$ cat src/rtl/neuron_mac.sv
// neuron_mac: multiply-accumulate stage for one neuron.
// Accepts INPUT_MAX activation/weight beats plus one bias beat over a
// valid/ready handshake, accumulates at full precision, then rescales,
// saturates and holds one WORD_SIZE result behind a valid/ready output.
// Optional build macro: NEURON_MAC_RELU_EN clamps negative results to 0.
module neuron_mac #(
    parameter int WORD_SIZE = 16,
    parameter int N_SIZE    = 8,
    parameter int INPUT_MAX = 10
) (
    input  logic                             clk_i,
    input  logic                             reset_n_i,
    input  logic                             start_i,
    input  logic                             valid_i,
    output logic                             ready_o,
    input  logic [WORD_SIZE-1:0]             data_i,
    input  logic [WORD_SIZE-1:0]             weight_i,
    output logic [$clog2(INPUT_MAX+1)-1:0]   weight_addr_o,
    output logic                             valid_o,
    input  logic                             ready_i,
    output logic [WORD_SIZE-1:0]             data_o
);

    localparam int AW    = $clog2(INPUT_MAX + 1);
    localparam int PW    = 2 * WORD_SIZE;
    // Headroom for INPUT_MAX full-scale products plus the bias term.
    localparam int ACC_W = PW + $clog2(INPUT_MAX + 2);

    localparam logic [AW-1:0] LAST_IDX = AW'(INPUT_MAX);

    localparam logic [1:0] eIDLE  = 2'd0;
    localparam logic [1:0] eACCUM = 2'd1;
    localparam logic [1:0] eDONE  = 2'd2;

    localparam logic signed [ACC_W-1:0] SAT_MAX =
        {{(ACC_W-WORD_SIZE+1){1'b0}}, {(WORD_SIZE-1){1'b1}}};
    localparam logic signed [ACC_W-1:0] SAT_MIN =
        {{(ACC_W-WORD_SIZE+1){1'b1}}, {(WORD_SIZE-1){1'b0}}};

    // Clamp a rescaled accumulator value into the signed word range.
    function automatic logic signed [WORD_SIZE-1:0] saturate(
        input logic signed [ACC_W-1:0] v
    );
        if (v > SAT_MAX)
            return SAT_MAX[WORD_SIZE-1:0];
        else if (v < SAT_MIN)
            return SAT_MIN[WORD_SIZE-1:0];
        else
            return v[WORD_SIZE-1:0];
    endfunction

    // Final activation applied to the saturated word.
    function automatic logic signed [WORD_SIZE-1:0] activate(
        input logic signed [WORD_SIZE-1:0] v
    );
`ifdef NEURON_MAC_RELU_EN
        if (v[WORD_SIZE-1])
            return '0;
        else
            return v;
`else
        return v;
`endif
    endfunction

    logic [1:0]                     state_q, state_d;
    logic [AW-1:0]                  count_q, count_d;
    logic signed [ACC_W-1:0]        acc_q, acc_d;
    logic                           valid_q, valid_d;
    logic signed [WORD_SIZE-1:0]    data_q, data_d;

    logic signed [WORD_SIZE-1:0]    act_s;
    logic signed [WORD_SIZE-1:0]    wgt_s;
    logic signed [PW-1:0]           prod;
    logic signed [ACC_W-1:0]        prod_ext;
    logic signed [ACC_W-1:0]        bias_ext;
    logic signed [ACC_W-1:0]        acc_total;
    logic signed [ACC_W-1:0]        acc_scaled;

    assign act_s      = data_i;
    assign wgt_s      = weight_i;
    assign prod       = act_s * wgt_s;
    assign prod_ext   = {{(ACC_W-PW){prod[PW-1]}}, prod};
    // Bias is a Q-format word; align it to the product's 2*N_SIZE fraction.
    assign bias_ext   = {{(ACC_W-WORD_SIZE){wgt_s[WORD_SIZE-1]}}, wgt_s} <<< N_SIZE;
    assign acc_total  = acc_q + bias_ext;
    // Arithmetic shift truncates toward minus infinity.
    assign acc_scaled = acc_total >>> N_SIZE;

    // Next-state and datapath update for the IDLE/ACCUM/DONE sequence.
    always_comb begin
        state_d = state_q;
        count_d = count_q;
        acc_d   = acc_q;
        valid_d = valid_q;
        data_d  = data_q;
        case (state_q)
            eIDLE: begin
                if (start_i) begin
                    acc_d   = '0;
                    count_d = '0;
                    state_d = eACCUM;
                end
            end
            eACCUM: begin
                if (valid_i) begin
                    if (count_q == LAST_IDX) begin
                        acc_d   = acc_total;
                        data_d  = activate(saturate(acc_scaled));
                        valid_d = 1'b1;
                        count_d = '0;
                        state_d = eDONE;
                    end else begin
                        acc_d   = acc_q + prod_ext;
                        count_d = count_q + 1'b1;
                    end
                end
            end
            eDONE: begin
                if (ready_i) begin
                    valid_d = 1'b0;
                    state_d = eIDLE;
                end
            end
            default: begin
                state_d = eIDLE;
                count_d = '0;
                valid_d = 1'b0;
            end
        endcase
    end

    // State registers; reset abandons any partial sum immediately.
    always_ff @(posedge clk_i or negedge reset_n_i) begin
        if (!reset_n_i) begin
            state_q <= eIDLE;
            count_q <= '0;
            acc_q   <= '0;
            valid_q <= 1'b0;
            data_q  <= '0;
        end else begin
            state_q <= state_d;
            count_q <= count_d;
            acc_q   <= acc_d;
            valid_q <= valid_d;
            data_q  <= data_d;
        end
    end

    assign ready_o       = (state_q == eACCUM);
    assign weight_addr_o = count_q;
    assign valid_o       = valid_q;
    assign data_o        = data_q;

endmodule

$ cat config.mk
export PLATFORM = ihp-sg13g2
export DESIGN_NAME = neuron_mac
export DESIGN_NICKNAME = d
export VERILOG_FILES = /design/src/rtl/neuron_mac.sv
export SDC_FILE = /design/constraint.sdc
export NUM_CORES = 1
export LEC_CHECK = 0
export ABC_CLOCK_PERIOD_IN_PS = 11100
export BUFFER_PORTS_ARGS = -buffer_cell sg13g2_buf_2
export CORE_ASPECT_RATIO = 0.6
export CORE_MARGIN = 22
export CORE_UTILIZATION = 35
export CTS_CLUSTER_SIZE = 6
export DETAILED_ROUTE_END_ITERATION = 16
export HOLD_SLACK_MARGIN = 0.15
export SLEW_MARGIN = 30
export SYNTH_ARGS = -nofsm -noshare
export SYNTH_HDL_FRONTEND = slang
export SYNTH_SLANG_ARGS = --single-unit
$ cat constraint.sdc
create_clock -name clk_i -period 11.1 [get_ports clk_i]
set_clock_uncertainty 0.05 [all_clocks]
set_input_delay 1.665 -clock clk_i [delete_from_list [all_inputs] [get_ports clk_i]]
set_output_delay 1.665 -clock clk_i [all_outputs]
set_load 0.03 [all_outputs]
# --- Word-level counts from Yosys, hierarchy flattened ---
# Index checks and enable logic that the tools add are counted.
totals:
  ff_bits: 59
  elab_cells: 46
  out_inout_bits: 22
  in_bits: 37
op_classes:
  add_sub_neg: 3
  mux: 19
  magnitude_cmp: 2
  n_mul: 1
  reduce_logical: 7
  eq_ne: 7
  bitwise_logic: 2
op_table:
  columns: ["cell", "count"]
  rows:
  - ["2-to-1 mux 36 bit", 3]
  - ["case mux 36 bit (2 select lines)", 1]
  - ["adder 36 x 24 -> 36 bit", 1]
  - ["adder 36 x 32 -> 36 bit", 1]
  - ["multiplier 16 x 16 -> 32 bit", 1]
  - ["2-to-1 mux 16 bit", 2]
  - ["> comparator 28 x 16 -> 1 bit (second input constant)", 1]
  - ["< comparator 28 x 16 -> 1 bit (second input constant)", 1]
  - ["2-to-1 mux 4 bit", 3]
  - ["case mux 4 bit (3 select lines)", 1]
  - ["AND reduction 3 bit", 3]
  - ["2-to-1 mux 2 bit", 4]
  - ["AND reduction 4 bit", 2]
  - ["!= test 2 bit (second input constant)", 3]
  - ["case mux 2 bit (3 select lines)", 1]
  - ["adder 4 x 1 -> 4 bit (second input constant)", 1]
  - ["equality test 4 bit (second input constant)", 1]
  - ["2-to-1 mux 1 bit", 3]
  - ["case mux 1 bit (3 select lines)", 1]
  - ["equality test 2 x 1 -> 1 bit (second input constant)", 1]
  - ["equality test 2 bit (second input constant)", 1]
  - ["zero test 2 bit", 1]
  - ["!= test 2 x 1 -> 1 bit (second input constant)", 1]
  - ["NOT 1 bit", 2]
  - ["nonzero test 2 bit", 1]

# --- Logic depth before layout (Yosys ltp) ---
# Gate-level depths: netlist of run 1.
depth:
  ltp_word: 5
  mapped_depth: 37
  depth_no_buf: 26

# --- Worst setup path before layout of run 1 ---
# Ideal clock, no wire load.
synth_timing:
  path_kind: "input to register"
  from: "input port weight_i[2]"
  to: "register acc_q[35]"
  setup_time_ns: 0.121
  required_time_ns: 10.929
  slack_ns: 5.699
  n_path_buf: 6
  arrival_time_ns: 5.230
  cell_stages: 32
  cell_sequence: "buf_4 xnor2_1 buf_2 mux2_1 buf_1 or3_1 and3_1 and4_1 nor4_2 xor2_1 xnor2_1 nor2_1 o21ai_1 xor2_1 xnor2_1 and2_1 buf_1 nor4_1 nand3_1 o21ai_1 and2_2 o21ai_1 a221oi_1 o21ai_1 a22oi_1 buf_4 o21ai_1 a22oi_1 buf_4 mux2_1 a221oi_1 inv_1"
synth_via:
  elab_chain_len: 5
  word_cells_on_any_way: 6
  classes_between: "2 x add/sub; 1 x mul; 3 x mux"
synth_lines:
  columns: ["element", "line_no", "rtl"]
  rows:
  - ["from (decl)", "17", "input logic [WORD_SIZE-1:0] weight_i,"]
  - ["multiplier 16 x 16 -> 32 bit", "82", "assign prod = act_s * wgt_s;"]
  - ["adder 36 x 32 -> 36 bit", "114", "acc_d = acc_q + prod_ext;"]
  - ["2-to-1 mux 36 bit *", "107", "if (count_q == LAST_IDX) begin"]
  - ["2-to-1 mux 36 bit *", "106", "if (valid_i) begin"]
  - ["case mux 36 bit (2 select lines) *", "97", "case (state_q)"]
  - ["to (signal assigned)", "138", "acc_q <= '0;"]
  - ["to (signal assigned)", "144", "acc_q <= acc_d;"]
  - ["to (decl)", "68", "logic signed [ACC_W-1:0] acc_q, acc_d;"]
# Every way passes the cells marked *; elsewhere a longest branch is shown, timed or not. The select of a mux whose other input is x is not followed.
# A chain may end at the register's enable or synchronous reset.

# --- Worst setup path after layout of run 1 ---
layout_timing:
  from: "input port data_i[2]"
  to: "register acc_q[35]"
layout_via:
  elab_chain_len: 5
layout_lines:
  columns: ["element", "line_no", "rtl"]
  rows:
  - ["from (decl)", "16", "input logic [WORD_SIZE-1:0] data_i,"]
  - ["multiplier 16 x 16 -> 32 bit", "82", null]
  - ["adder 36 x 32 -> 36 bit", "114", null]
  - ["2-to-1 mux 36 bit", "107", null]
  - ["2-to-1 mux 36 bit", "106", null]
  - ["case mux 36 bit (2 select lines)", "97", null]
# No other way between the ends. The select of a mux whose other input is x is not followed.

==> summary.txt, run 1 <==
GRT
  • Gr usage total: 8.35%
  • Metal2 usage in global routing: approximately 16%
  • Vias in the first global route: approximately 23000
  • Total grt overflow: 0
  • First-pass GRT wire length: 146000 um
  • Largest net degree at the start of global routing: 17
  • Initial antenna violation count: 0
  • Metal3 GRT Util: 17.1%
  • GRT busiest layer: Metal3
  • Metal4 usage: less than 1%

Timing
  • Slew Limit Fails: 0
  • Unrepaired setup endpoints after global routing: no
  • Setup TNS: 0 ps
  • Final min period: 6680 ps
  • Relative slew margins: 73.8%
  • Fin. Hold Viols: 0
  • Tcrit/Tclk final: about three fifths
  • Fmax: 150 MHz
  • Worst slew pin tran: around 660 ps
  • Max-fanout violation count: 1
  • Final Setup Violations: 0

Floorplanning
  • Die footprint: 0.144 mm^2
  • Die height: 303 um
  • Num rows: 68
  • N_taps: 0
  • Die W: 476 um
  • Initial Util: 35.3%
  • Core area: 0.111 mm^2
  • I/O Pins: 59

Yosys
  • Top_reg_cell synth: dfrbpq_1
  • Post-synthesis sequential area ratio: ~7.4%
  • Synth Register Bits: 59
  • Top cells by count, synth: nand2_1 (539), xnor2_1 (484), o21ai_1 (390)
  • Syn_area_per_cell: 10.8 um^2
  • Count leader, synth: nand2_1
  • Leading area contributor after synthesis: xnor2_1
  • Syn_nets: ~3700
  • Post-Synthesis Cells: ~3600
  • Ys Warns: 1
  • Share of Yosys cell area claimed by the top area cell type: 18.0%
  • Post-synth cell types: 36
  • Synth area leaders: xnor2_1 (18%), nand2_1 (10%), o21ai_1 (9.0%), dfrbpq_1 (7.4%), xor2_1 (6.4%)
  • Synthesized cell area: a little under 0.04 mm^2

Route
  • Via count: 22700
  • Metal3 routed WL: around 53000 um
  • Vias per inst: 6.42
  • DRC: 0
  • Routed WL: 96000 um
  • DR WL Metal4: slightly above 2000 um
  • 1st-pass router iterations: 6
  • WL/cell: 27.1 um
  • Initial DRC Count: 1151
  • WL Metal2: ~40000 um
  • Post-detailed-route count of antenna-violating nets: 0

Placement
  • Post-DP HPWL: 82400 um
  • Gpl congestion: approximately 0.5
  • Port Buffers: 58

Critical path
  • Critical Path RT: 11150 ps
  • R2r endpoint: acc_q[35]
  • Critical Path AT: just under 7000 ps
  • Flop-to-flop setup slack: 6500 ps
  • WS Path Type: in2reg
  • CP Launch Point: data_i[2]
  • Reg2Reg Depth: 26
  • Startpoint types: input port
  • Crit path max-delay cell type: nor4_1
  • R2r startpoint: acc_q[3]
  • Maximum fanout along the worst path: 8
  • Crit-path max cell delay: 270 ps
  • Worst setup EP type: flop

Clocking
  • Post-CTS Hold Buffers: 0
  • Post-CTS resize count: 0
  • H-tree levels: 4
  • CTS Buf Count: 17
  • Root buf cell: buf_16
  • Clock latency on the worst-skew pair: 220 ps
  • CTS sink cnt: 59
  • Post-CTS Setup Bufs: 0
  • CTS clk-pin slew, worst paths: 20 ps
  • CTS tree: done
  • Max Root-Sink Buffers: 2

Min path
  • WHS Path Cells: 2
  • Min-delay src: data_o[2]
  • Hold Path Class: reg2reg
  • Hold path endpoint: data_o[2]

Run status
  • Violated checks: max-fanout violations
  • Status: finished with violations

Finish
  • Final net count: 3578
  • Proportion of layout cells with a drive suffix above 1: under 10%
  • Ant. Diodes: 0
  • Area growth syn-to-layout: -3.04%

Job
  • Max cap viols: 0
[cell usage in the layout (no fill, tap or decap), drive strengths merged]
master,synthesis,routed
or2,90,90
nor3,58,58
xnor2,484,484
nand3,97,97
inv,110,115
nor4,30,30
xor2,173,173
or3,23,23
nand4,74,74
mux2,35,35
nor2b,61,61
buf,419,333
nand2,541,541
and2,90,90
a22oi,104,104
or4,6,6
nor2,284,284
nand2b,88,88
o21ai,390,390
a21o,74,74
a21oi,237,237
and4,16,16
nand3b,9,9
dfrbpq,59,59
and3,24,24
a221oi,49,49
[kinds of logic (layout without fill, tap and decap cells)]
logic type	after synthesis	in the layout	share of synthesized area, %
mux	35	35	1.62
xor+xnor	657	657	24.4
simple gates	1491	1491	32.2
flops	59	59	7.39
buf+inv	529	448	12.8
compound gates	854	854	21.6
[registers in the layout (all words and copies together) (netlist names)]
register,count
data_o,16
valid_o,1
weight_addr_o,4
state_q,2
acc_q,36
[stage by stage]
step           util, %  std cells  setup slack [ps]  hold slack (ps)  instance area, um^2
2_1_floorplan        -       3625              5700              295                39100
3_3_place_gp      33.5       3522              4470              236                37100
3_5_place_dp      33.5       3522              4410              239                37100
4_1_cts           34.2       3544              4680              246                37900
5_1_grt           34.2       3544              4110              264                37900
6_report          34.2       3544              4420              243                37900
[layer usage]
metal   vias to the layer above  part of all wire [%]
Metal3                      466                    56
Metal4                       22                   2.1
Metal1                    11900                     -
Metal5                        -                  0.67
Metal2                    10400                    42
[worst max-delay path, delay by kind of cell]
| family | cells | cell delay, ps |
|---|---|---|
| mux | 1 | 210 |
| simple gates | 9 | 1460 |
| xor+xnor | 3 | 450 |
| buf+inv | 7 | 1270 |
| compound gates | 12 | 1650 |
[worst max-delay path by stage]
stage / slack (ps) / to / depth (start not counted)
2_1_floorplan: 5700 / acc_q[35] / 32
5_1_grt: 4110 / acc_q[35] / 30
3_5_place_dp: 4410 / acc_q[35] / 32
6_report: 4420 / acc_q[35] / 32
4_1_cts: 4680 / acc_q[35] / 32
3_3_place_gp: 4470 / acc_q[35] / 26
[cell type report]
cell class | count | area, um^2
Sequential cell | 59 | 2890
Clock buffer | 17 | 771
Inverter | 110 | 601
Multi-Input combinational cell | 3037 | 31200
Timing Repair Buffer | 316 | 2400
Clock inverter | 5 | 27.2
Fill cell | 7542 | 73000
Power of run 1 is left out: the tool's default activity adds up to more than one toggle a clock period on the data nets, which glitch-free logic cannot reach.
==> inputs of run 2 (changes only) <==
--- a/config.mk
+++ b/config.mk
@@ -5,7 +5,7 @@
 export SDC_FILE = /design/constraint.sdc
 export NUM_CORES = 1
 export LEC_CHECK = 0
-export ABC_CLOCK_PERIOD_IN_PS = 11100
+export ABC_CLOCK_PERIOD_IN_PS = 5700
 export BUFFER_PORTS_ARGS = -buffer_cell sg13g2_buf_2
 export CORE_ASPECT_RATIO = 0.6
 export CORE_MARGIN = 22
==> constraint.sdc (replaced) <==
create_clock -name clk_i -period 5.7 [get_ports clk_i]
set_clock_uncertainty 0.05 [all_clocks]
set_input_delay 0.855 -clock clk_i [delete_from_list [all_inputs] [get_ports clk_i]]
set_output_delay 0.855 -clock clk_i [all_outputs]
set_load 0.03 [all_outputs]
==> run 2 against run 1 <==
Effect of this change: sequential share of layout area fell by 0.074 points; first-iteration DRC count fell by 7.0%; final cell count rose by 1.2%; hold slack improved by 5.1 ps; sequential cell count did not move; core utilization rose by 0.33 points; die area did not move; setup slack got worse by 4100 ps; the flow still finishes with violations (max-fanout violations); critical path type unchanged; count of clock-buffer cells in the layout did not move.
==> summary.txt, run 2 (synthesis gave the netlist of run 1 again) <==
Run status
  • Status: finished with violations (unchanged)
  • Violated checks: max-fanout violations (unchanged)

Critical path
  • Critical Path AT: 5410 ps (was 6730 ps)
  • Maximum fanout along the worst path: 8 (unchanged)
  • Crit path max-delay cell type: xor2_1 (was nor4_1)
  • CP Launch Point: weight_i[7] (was data_i[2])
  • Flop-to-flop setup slack: 1240 ps (was 6500 ps)
  • Crit path to: acc_q[35] (unchanged)
  • Critical Path RT: 5750 ps (was 11150 ps)
  • Reg2Reg Depth: 28 (was 26)
  • R2r startpoint: acc_q[9] (was acc_q[3])
  • Worst setup EP type: flop (unchanged)
  • CP most frequent cell: o21ai_1
  • Crit-path max cell delay: 380 ps (was 270 ps)
  • R2r endpoint: data_o[6] (was acc_q[35])
  • Startpoint types: input port (unchanged)
  • WS Path Type: in2reg (unchanged)

Timing
  • Fmax: ~190 MHz
  • Relative slew margins: 76.8% (was 73.8%)
  • Slew Limit Fails: 0 (unchanged)
  • Fin. Hold Viols: 0 (unchanged)
  • Tcrit/Tclk final: around 94%
  • Final min period: 5360 ps
  • Setup TNS: 0 ps (unchanged)
  • Max-fanout violation count: 1 (unchanged)
  • Worst slew pin tran: 582 ps (was 656 ps)
  • Final Setup Violations: 0 (unchanged)
  • Unrepaired setup endpoints after global routing: no (unchanged)

Clocking
  • Max Root-Sink Buffers: 2 (unchanged)
  • Post-CTS Setup Bufs: 0 (unchanged)
  • Clock latency on the worst-skew pair: 220 ps (about the same)
  • CTS clk-pin slew, worst paths: 20 ps (about the same)
  • CTS Buf Count: 17 (unchanged)
  • CTS tree: done (unchanged)
  • Post-CTS Hold Buffers: 0 (unchanged)
  • CTS sink cnt: 59 (unchanged)
  • Root buf cell: buf_16 (unchanged)
  • H-tree levels: 4 (unchanged)
  • Post-CTS resize count: 0 (unchanged)

Placement
  • Gpl congestion: 0.508 (was 0.491)
  • Port Buffers: 58 (unchanged)
  • Post-DP HPWL: 84400 um (was 82400 um)
  • Placed cell areas: 0.0375 mm^2 (was 0.0371 mm^2)
  • Dpl cells: 3563 (was 3522)

Floorplanning
  • Die footprint: 0.144 mm^2 (unchanged)
  • Die height: 303 um (unchanged)
  • I/O Pins: 59 (unchanged)
  • Num rows: 68 (unchanged)
  • Die W: 476 um (unchanged)
  • N_taps: 0 (unchanged)
  • Core area: 0.111 mm^2 (unchanged)
  • Initial Util: 35.3% (unchanged)

Finish
  • Final net count: 3619 (was 3578)
  • Largest register FFs: 36 (unchanged)
  • Ant. Diodes: 0 (unchanged)
  • Proportion of layout cells with a drive suffix above 1: 2.90% (was 2.43%)
  • Leading cell type in the layout, fill and taps excluded: nand2_1 (unchanged)
  • Reg with most FFs: acc_q (unchanged)
  • Most frequent cells in the layout: nand2_1 (539), xnor2_1 (484), o21ai_1 (390) (unchanged)
  • Final Cell Area: 0.0383 mm^2 (was 0.0379 mm^2)
  • Area growth syn-to-layout: -2.10% (was -3.04%)
  • Final Core Density: 34.5% (was 34.2%)
  • Final Instance Count excl. Fillers: 3585 (was 3544)

GRT
  • First-pass GRT wire length: 150000 um (was 146000 um)
  • Largest net degree at the start of global routing: 17 (unchanged)
  • Gr usage total: 8.55% (was 8.35%)
  • Vias in the first global route: 23200 (was 22700)
  • Initial antenna violation count: 0 (unchanged)
  • Total grt overflow: 0 (unchanged)

Route
  • Post-detailed-route count of antenna-violating nets: 0 (unchanged)
  • Initial DRC Count: 1071 (was 1151)
  • Via count: 23300 (was 22700)
  • Vias per inst: 6.51 (was 6.42)
  • Routed WL: 98300 um (was 96000 um)
  • 1st-pass router iterations: 5 (was 6)
  • DRC: 0 (unchanged)
  • WL/cell: 27.4 um (was 27.1 um)

Job
  • Max cap viols: 0 (unchanged)

Min path
  • Hold Path Class: reg2reg (unchanged)
-- run 2: area by class of cell --
| type | count | area (um^2) |
|---|---|---|
| fillers | 7616 | 72600 |
| multi-input cells | 3037 | 31200 |
| flip-flops and latches | 59 | 2890 |
| repair buffers | 357 | 2770 |
| clock buffers | 17 | 771 |
| inverters | 110 | 601 |
| clock inverters | 5 | 27.2 |
-- run 2: routing by layer --
| metal | global-route usage [%] | share of wire (%) | wire length (um) |
|---|---|---|---|
| Metal2 | 15.9 | 41 | 40000 |
| Metal4 | 0.0896 | 2.6 | 2580 |
| Metal3 | 17.6 | 55 | 54500 |
| Metal5 | 0.284 | 1.3 | 1290 |
-- run 2: critical path: cells and delay by family --
| family | cells | cell delay, ps |
|---|---|---|
| buffers and inverters | 5 | 730 |
| XOR/XNOR | 3 | 700 |
| multiplexers | 2 | 300 |
| AND/OR/NAND/NOR | 8 | 990 |
| AO/OA/AOI/OAI | 12 | 1830 |
-- run 2: how the worst min path moves through the flow --
| stage | start | endpoint | slack [ps] | cells past startpoint |
|---|---|---|---|---|
| after global routing | data_o[10] | data_o[10] | 260 | 2 |
| after floorplan | acc_q[3] | acc_q[3] | 300 | 3 |
| after global placement | valid_o | valid_o | 240 | 2 |
| after detailed placement | data_o[7] | data_o[7] | 240 | 2 |
| final | data_o[3] | data_o[3] | 250 | 2 |
| after CTS | data_o[7] | data_o[7] | 250 | 2 |
-- run 2: stage by stage --
stage                     hold WS (ps)  setup slack, ps
after detailed placement           240              291
after global placement             240              391
after global routing               262             25.5
after floorplan                    295             1110
after CTS                          248              494
final                              248              343
Power of run 2 is left out for the same reason.
==> inputs of run 3 (changes only) <==
--- a/config.mk
+++ b/config.mk
@@ -5,14 +5,15 @@
 export SDC_FILE = /design/constraint.sdc
 export NUM_CORES = 1
 export LEC_CHECK = 0
-export ABC_CLOCK_PERIOD_IN_PS = 5700
+export ABC_CLOCK_PERIOD_IN_PS = 6480
 export BUFFER_PORTS_ARGS = -buffer_cell sg13g2_buf_2
 export CORE_ASPECT_RATIO = 0.6
 export CORE_MARGIN = 22
-export CORE_UTILIZATION = 35
+export CORE_UTILIZATION = 60
 export CTS_CLUSTER_SIZE = 6
 export DETAILED_ROUTE_END_ITERATION = 16
 export HOLD_SLACK_MARGIN = 0.15
+export PLACE_DENSITY = 0.76
 export SLEW_MARGIN = 30
 export SYNTH_ARGS = -nofsm -noshare
 export SYNTH_HDL_FRONTEND = slang
==> constraint.sdc (replaced) <==
create_clock -name clk_i -period 6.48 [get_ports clk_i]
set_clock_uncertainty 0.05 [all_clocks]
set_input_delay 0.972 -clock clk_i [delete_from_list [all_inputs] [get_ports clk_i]]
set_output_delay 0.972 -clock clk_i [all_outputs]
set_load 0.03 [all_outputs]
==> run 3 against run 2 <==
Effect of this change: the run still ends with max-fanout violations unresolved; sequential share of layout area grew 0.067 points; register-to-register slack gained 510 ps; sequential cell count is the same; routed wire length shrank 2.7%; die area shrank 37%; core utilization grew 24 points; final cell count shrank 1.0%; global-route usage grew 4.9 points; non-clock buffer count shrank 37; via count grew 4.0%.
==> summary.txt, run 3 (synthesis gave the netlist of run 1 again) <==
Critical path
  • Crit path max-delay cell type: nand4_1 (was xor2_1)
  • Crit path to: acc_q[35] (unchanged)
  • CP most frequent cell: xnor2_1 (was o21ai_1)
  • Critical Path AT: 5980 ps (was 5410 ps)
  • Critical Path RT: 6520 ps (was 5750 ps)
  • Startpoint types: input port (unchanged)
  • Crit-path max cell delay: 380 ps (about the same)
  • CP Launch Point: weight_i[9] (was weight_i[7])
  • R2r endpoint: acc_q[35] (was data_o[6])
  • Worst setup EP type: flop (unchanged)
  • Reg2Reg Depth: 26 (was 28)
  • WS Path Type: in2reg (unchanged)
  • R2r startpoint: acc_q[3] (was acc_q[9])
  • Maximum fanout along the worst path: 8 (unchanged)
  • Flop-to-flop setup slack: 1750 ps (was 1240 ps)

Clocking
  • Clock latency on the worst-skew pair: 220 ps (about the same)
  • Max Root-Sink Buffers: 2 (unchanged)
  • CTS tree: done (unchanged)
  • CTS Buf Count: 17 (unchanged)
  • CTS clk-pin slew, worst paths: 20 ps (about the same)
  • CTS sink cnt: 59 (unchanged)
  • Post-CTS resize count: 0 (unchanged)
  • Post-CTS Hold Buffers: 0 (unchanged)
  • H-tree levels: 4 (unchanged)
  • Post-CTS Setup Bufs: 0 (unchanged)
  • Root buf cell: buf_16 (unchanged)

Floorplanning
  • Die height: 242 um (was 303 um)
  • Die W: 374 um (was 476 um)
  • Core area: 0.0647 mm^2 (was 0.111 mm^2)
  • Initial Util: 60.4% (was 35.3%)
  • I/O Pins: 59 (unchanged)
  • Die footprint: 0.0903 mm^2 (was 0.144 mm^2)
  • Num rows: 52 (was 68)
  • N_taps: 0 (unchanged)

Route
  • DR WL Metal4: 6480 um (was 2580 um)
  • WL/cell: 27.0 um (was 27.4 um)
  • Post-detailed-route count of antenna-violating nets: 0 (unchanged)
  • Metal3 routed WL: 47600 um (was 54500 um)
  • DRC: 0 (unchanged)
  • Routed WL: 95700 um (was 98300 um)
  • Initial DRC Count: 1911 (was 1071)
  • Via count: 24300 (was 23300)
  • Vias per inst: 6.84 (was 6.51)
  • WL Metal2: 40700 um (was 40000 um)
  • 1st-pass router iterations: 5 (unchanged)

Timing
  • Fmax: 169 MHz
  • Max-fanout violation count: 1 (unchanged)
  • Slew Limit Fails: 0 (unchanged)
  • Setup TNS: 0 ps (unchanged)
  • Relative slew margins: 72.8% (was 76.8%)
  • Fin. Hold Viols: 0 (unchanged)
  • Worst slew pin tran: 682 ps (was 582 ps)
  • Final Setup Violations: 0 (unchanged)
  • Tcrit/Tclk final: approximately 92%
  • Final min period: 5930 ps
  • Unrepaired setup endpoints after global routing: no (unchanged)
  • Post-route setup slack: 546 ps (was 343 ps)

Finish
  • Proportion of layout cells with a drive suffix above 1: 2.45% (was 2.90%)
  • Ant. Diodes: 0 (unchanged)
  • Leading cell type in the layout, fill and taps excluded: nand2_1 (unchanged)
  • Area growth syn-to-layout: -2.96% (was -2.10%)
  • Final net count: 3582 (was 3619)
  • Largest register FFs: 36 (unchanged)
  • Reg with most FFs: acc_q (unchanged)
  • Most frequent cells in the layout: nand2_1 (539), xnor2_1 (484), o21ai_1 (390) (unchanged)

Run status
  • Violated checks: max-fanout violations (unchanged)
  • Status: finished with violations (unchanged)

Job
  • Max cap viols: 0 (unchanged)

Placement
  • Port Buffers: 58 (unchanged)
  • Setup WS pre-CTS: 481 ps (was 291 ps)
  • Gpl congestion: 0.520 (was 0.508)
  • Post-DP HPWL: 80800 um (was 84400 um)

GRT
  • Vias in the first global route: 22900 (was 23200)
  • Largest net degree at the start of global routing: 17 (unchanged)
  • Total grt overflow: 0 (unchanged)
  • Initial antenna violation count: 0 (unchanged)
  • First-pass GRT wire length: 148000 um (was 150000 um)
  • Gr usage total: 13.5% (was 8.55%)

Min path
  • Hold Path Class: reg2reg (unchanged)
==> run 3: worst min-delay path by stage <==
stage	endpoint	cells past startpoint	startpoint
global placement	data_o[1]	2	data_o[1]
CTS	data_o[2]	2	data_o[2]
global route	data_o[2]	2	data_o[2]
detailed placement	data_o[4]	2	data_o[4]
finish	data_o[2]	2	data_o[2]
floorplan	acc_q[3]	3	acc_q[3]
==> run 3: final cells by class <==
cell class | count | area, um^2
Multi-Input combinational cell | 3037 | 31200
Fill cell | 3787 | 26800
Sequential cell | 59 | 2890
Timing Repair Buffer | 320 | 2430
Clock buffer | 17 | 771
Inverter | 110 | 601
Clock inverter | 5 | 27.2
==> run 3: worst max-delay path, delay by kind of cell <==
kind                      cells  cell delay, ps
AOI/OAI and AO/OA            10            1680
xor gates and xnor gates      6             970
buffers and inverters         4             520
muxes                         1             220
and+or+nand+nor               8            1600
==> run 3: through the flow <==
stage                     cell area [um^2]  hold WS [ps]  utilization (%)  cells
after floorplan                      39100           295                -   3625
after global routing                 38000           260             58.6   3548
after CTS                            38000           248             58.6   3548
after global placement               37200           236             57.4   3526
final                                38000           245             58.6   3548
after detailed placement             37200           245             57.4   3526
==> run 3: metal layers <==
layer   track usage (%)  share of wire [%]  up-vias
Metal1                -                  -    11900
Metal2             29.0                 43    11000
Metal3             24.5                 50     1347
Metal4            0.422                6.8       55
Metal5            0.288               0.91        -
Power of run 3 is left out for the same reason.
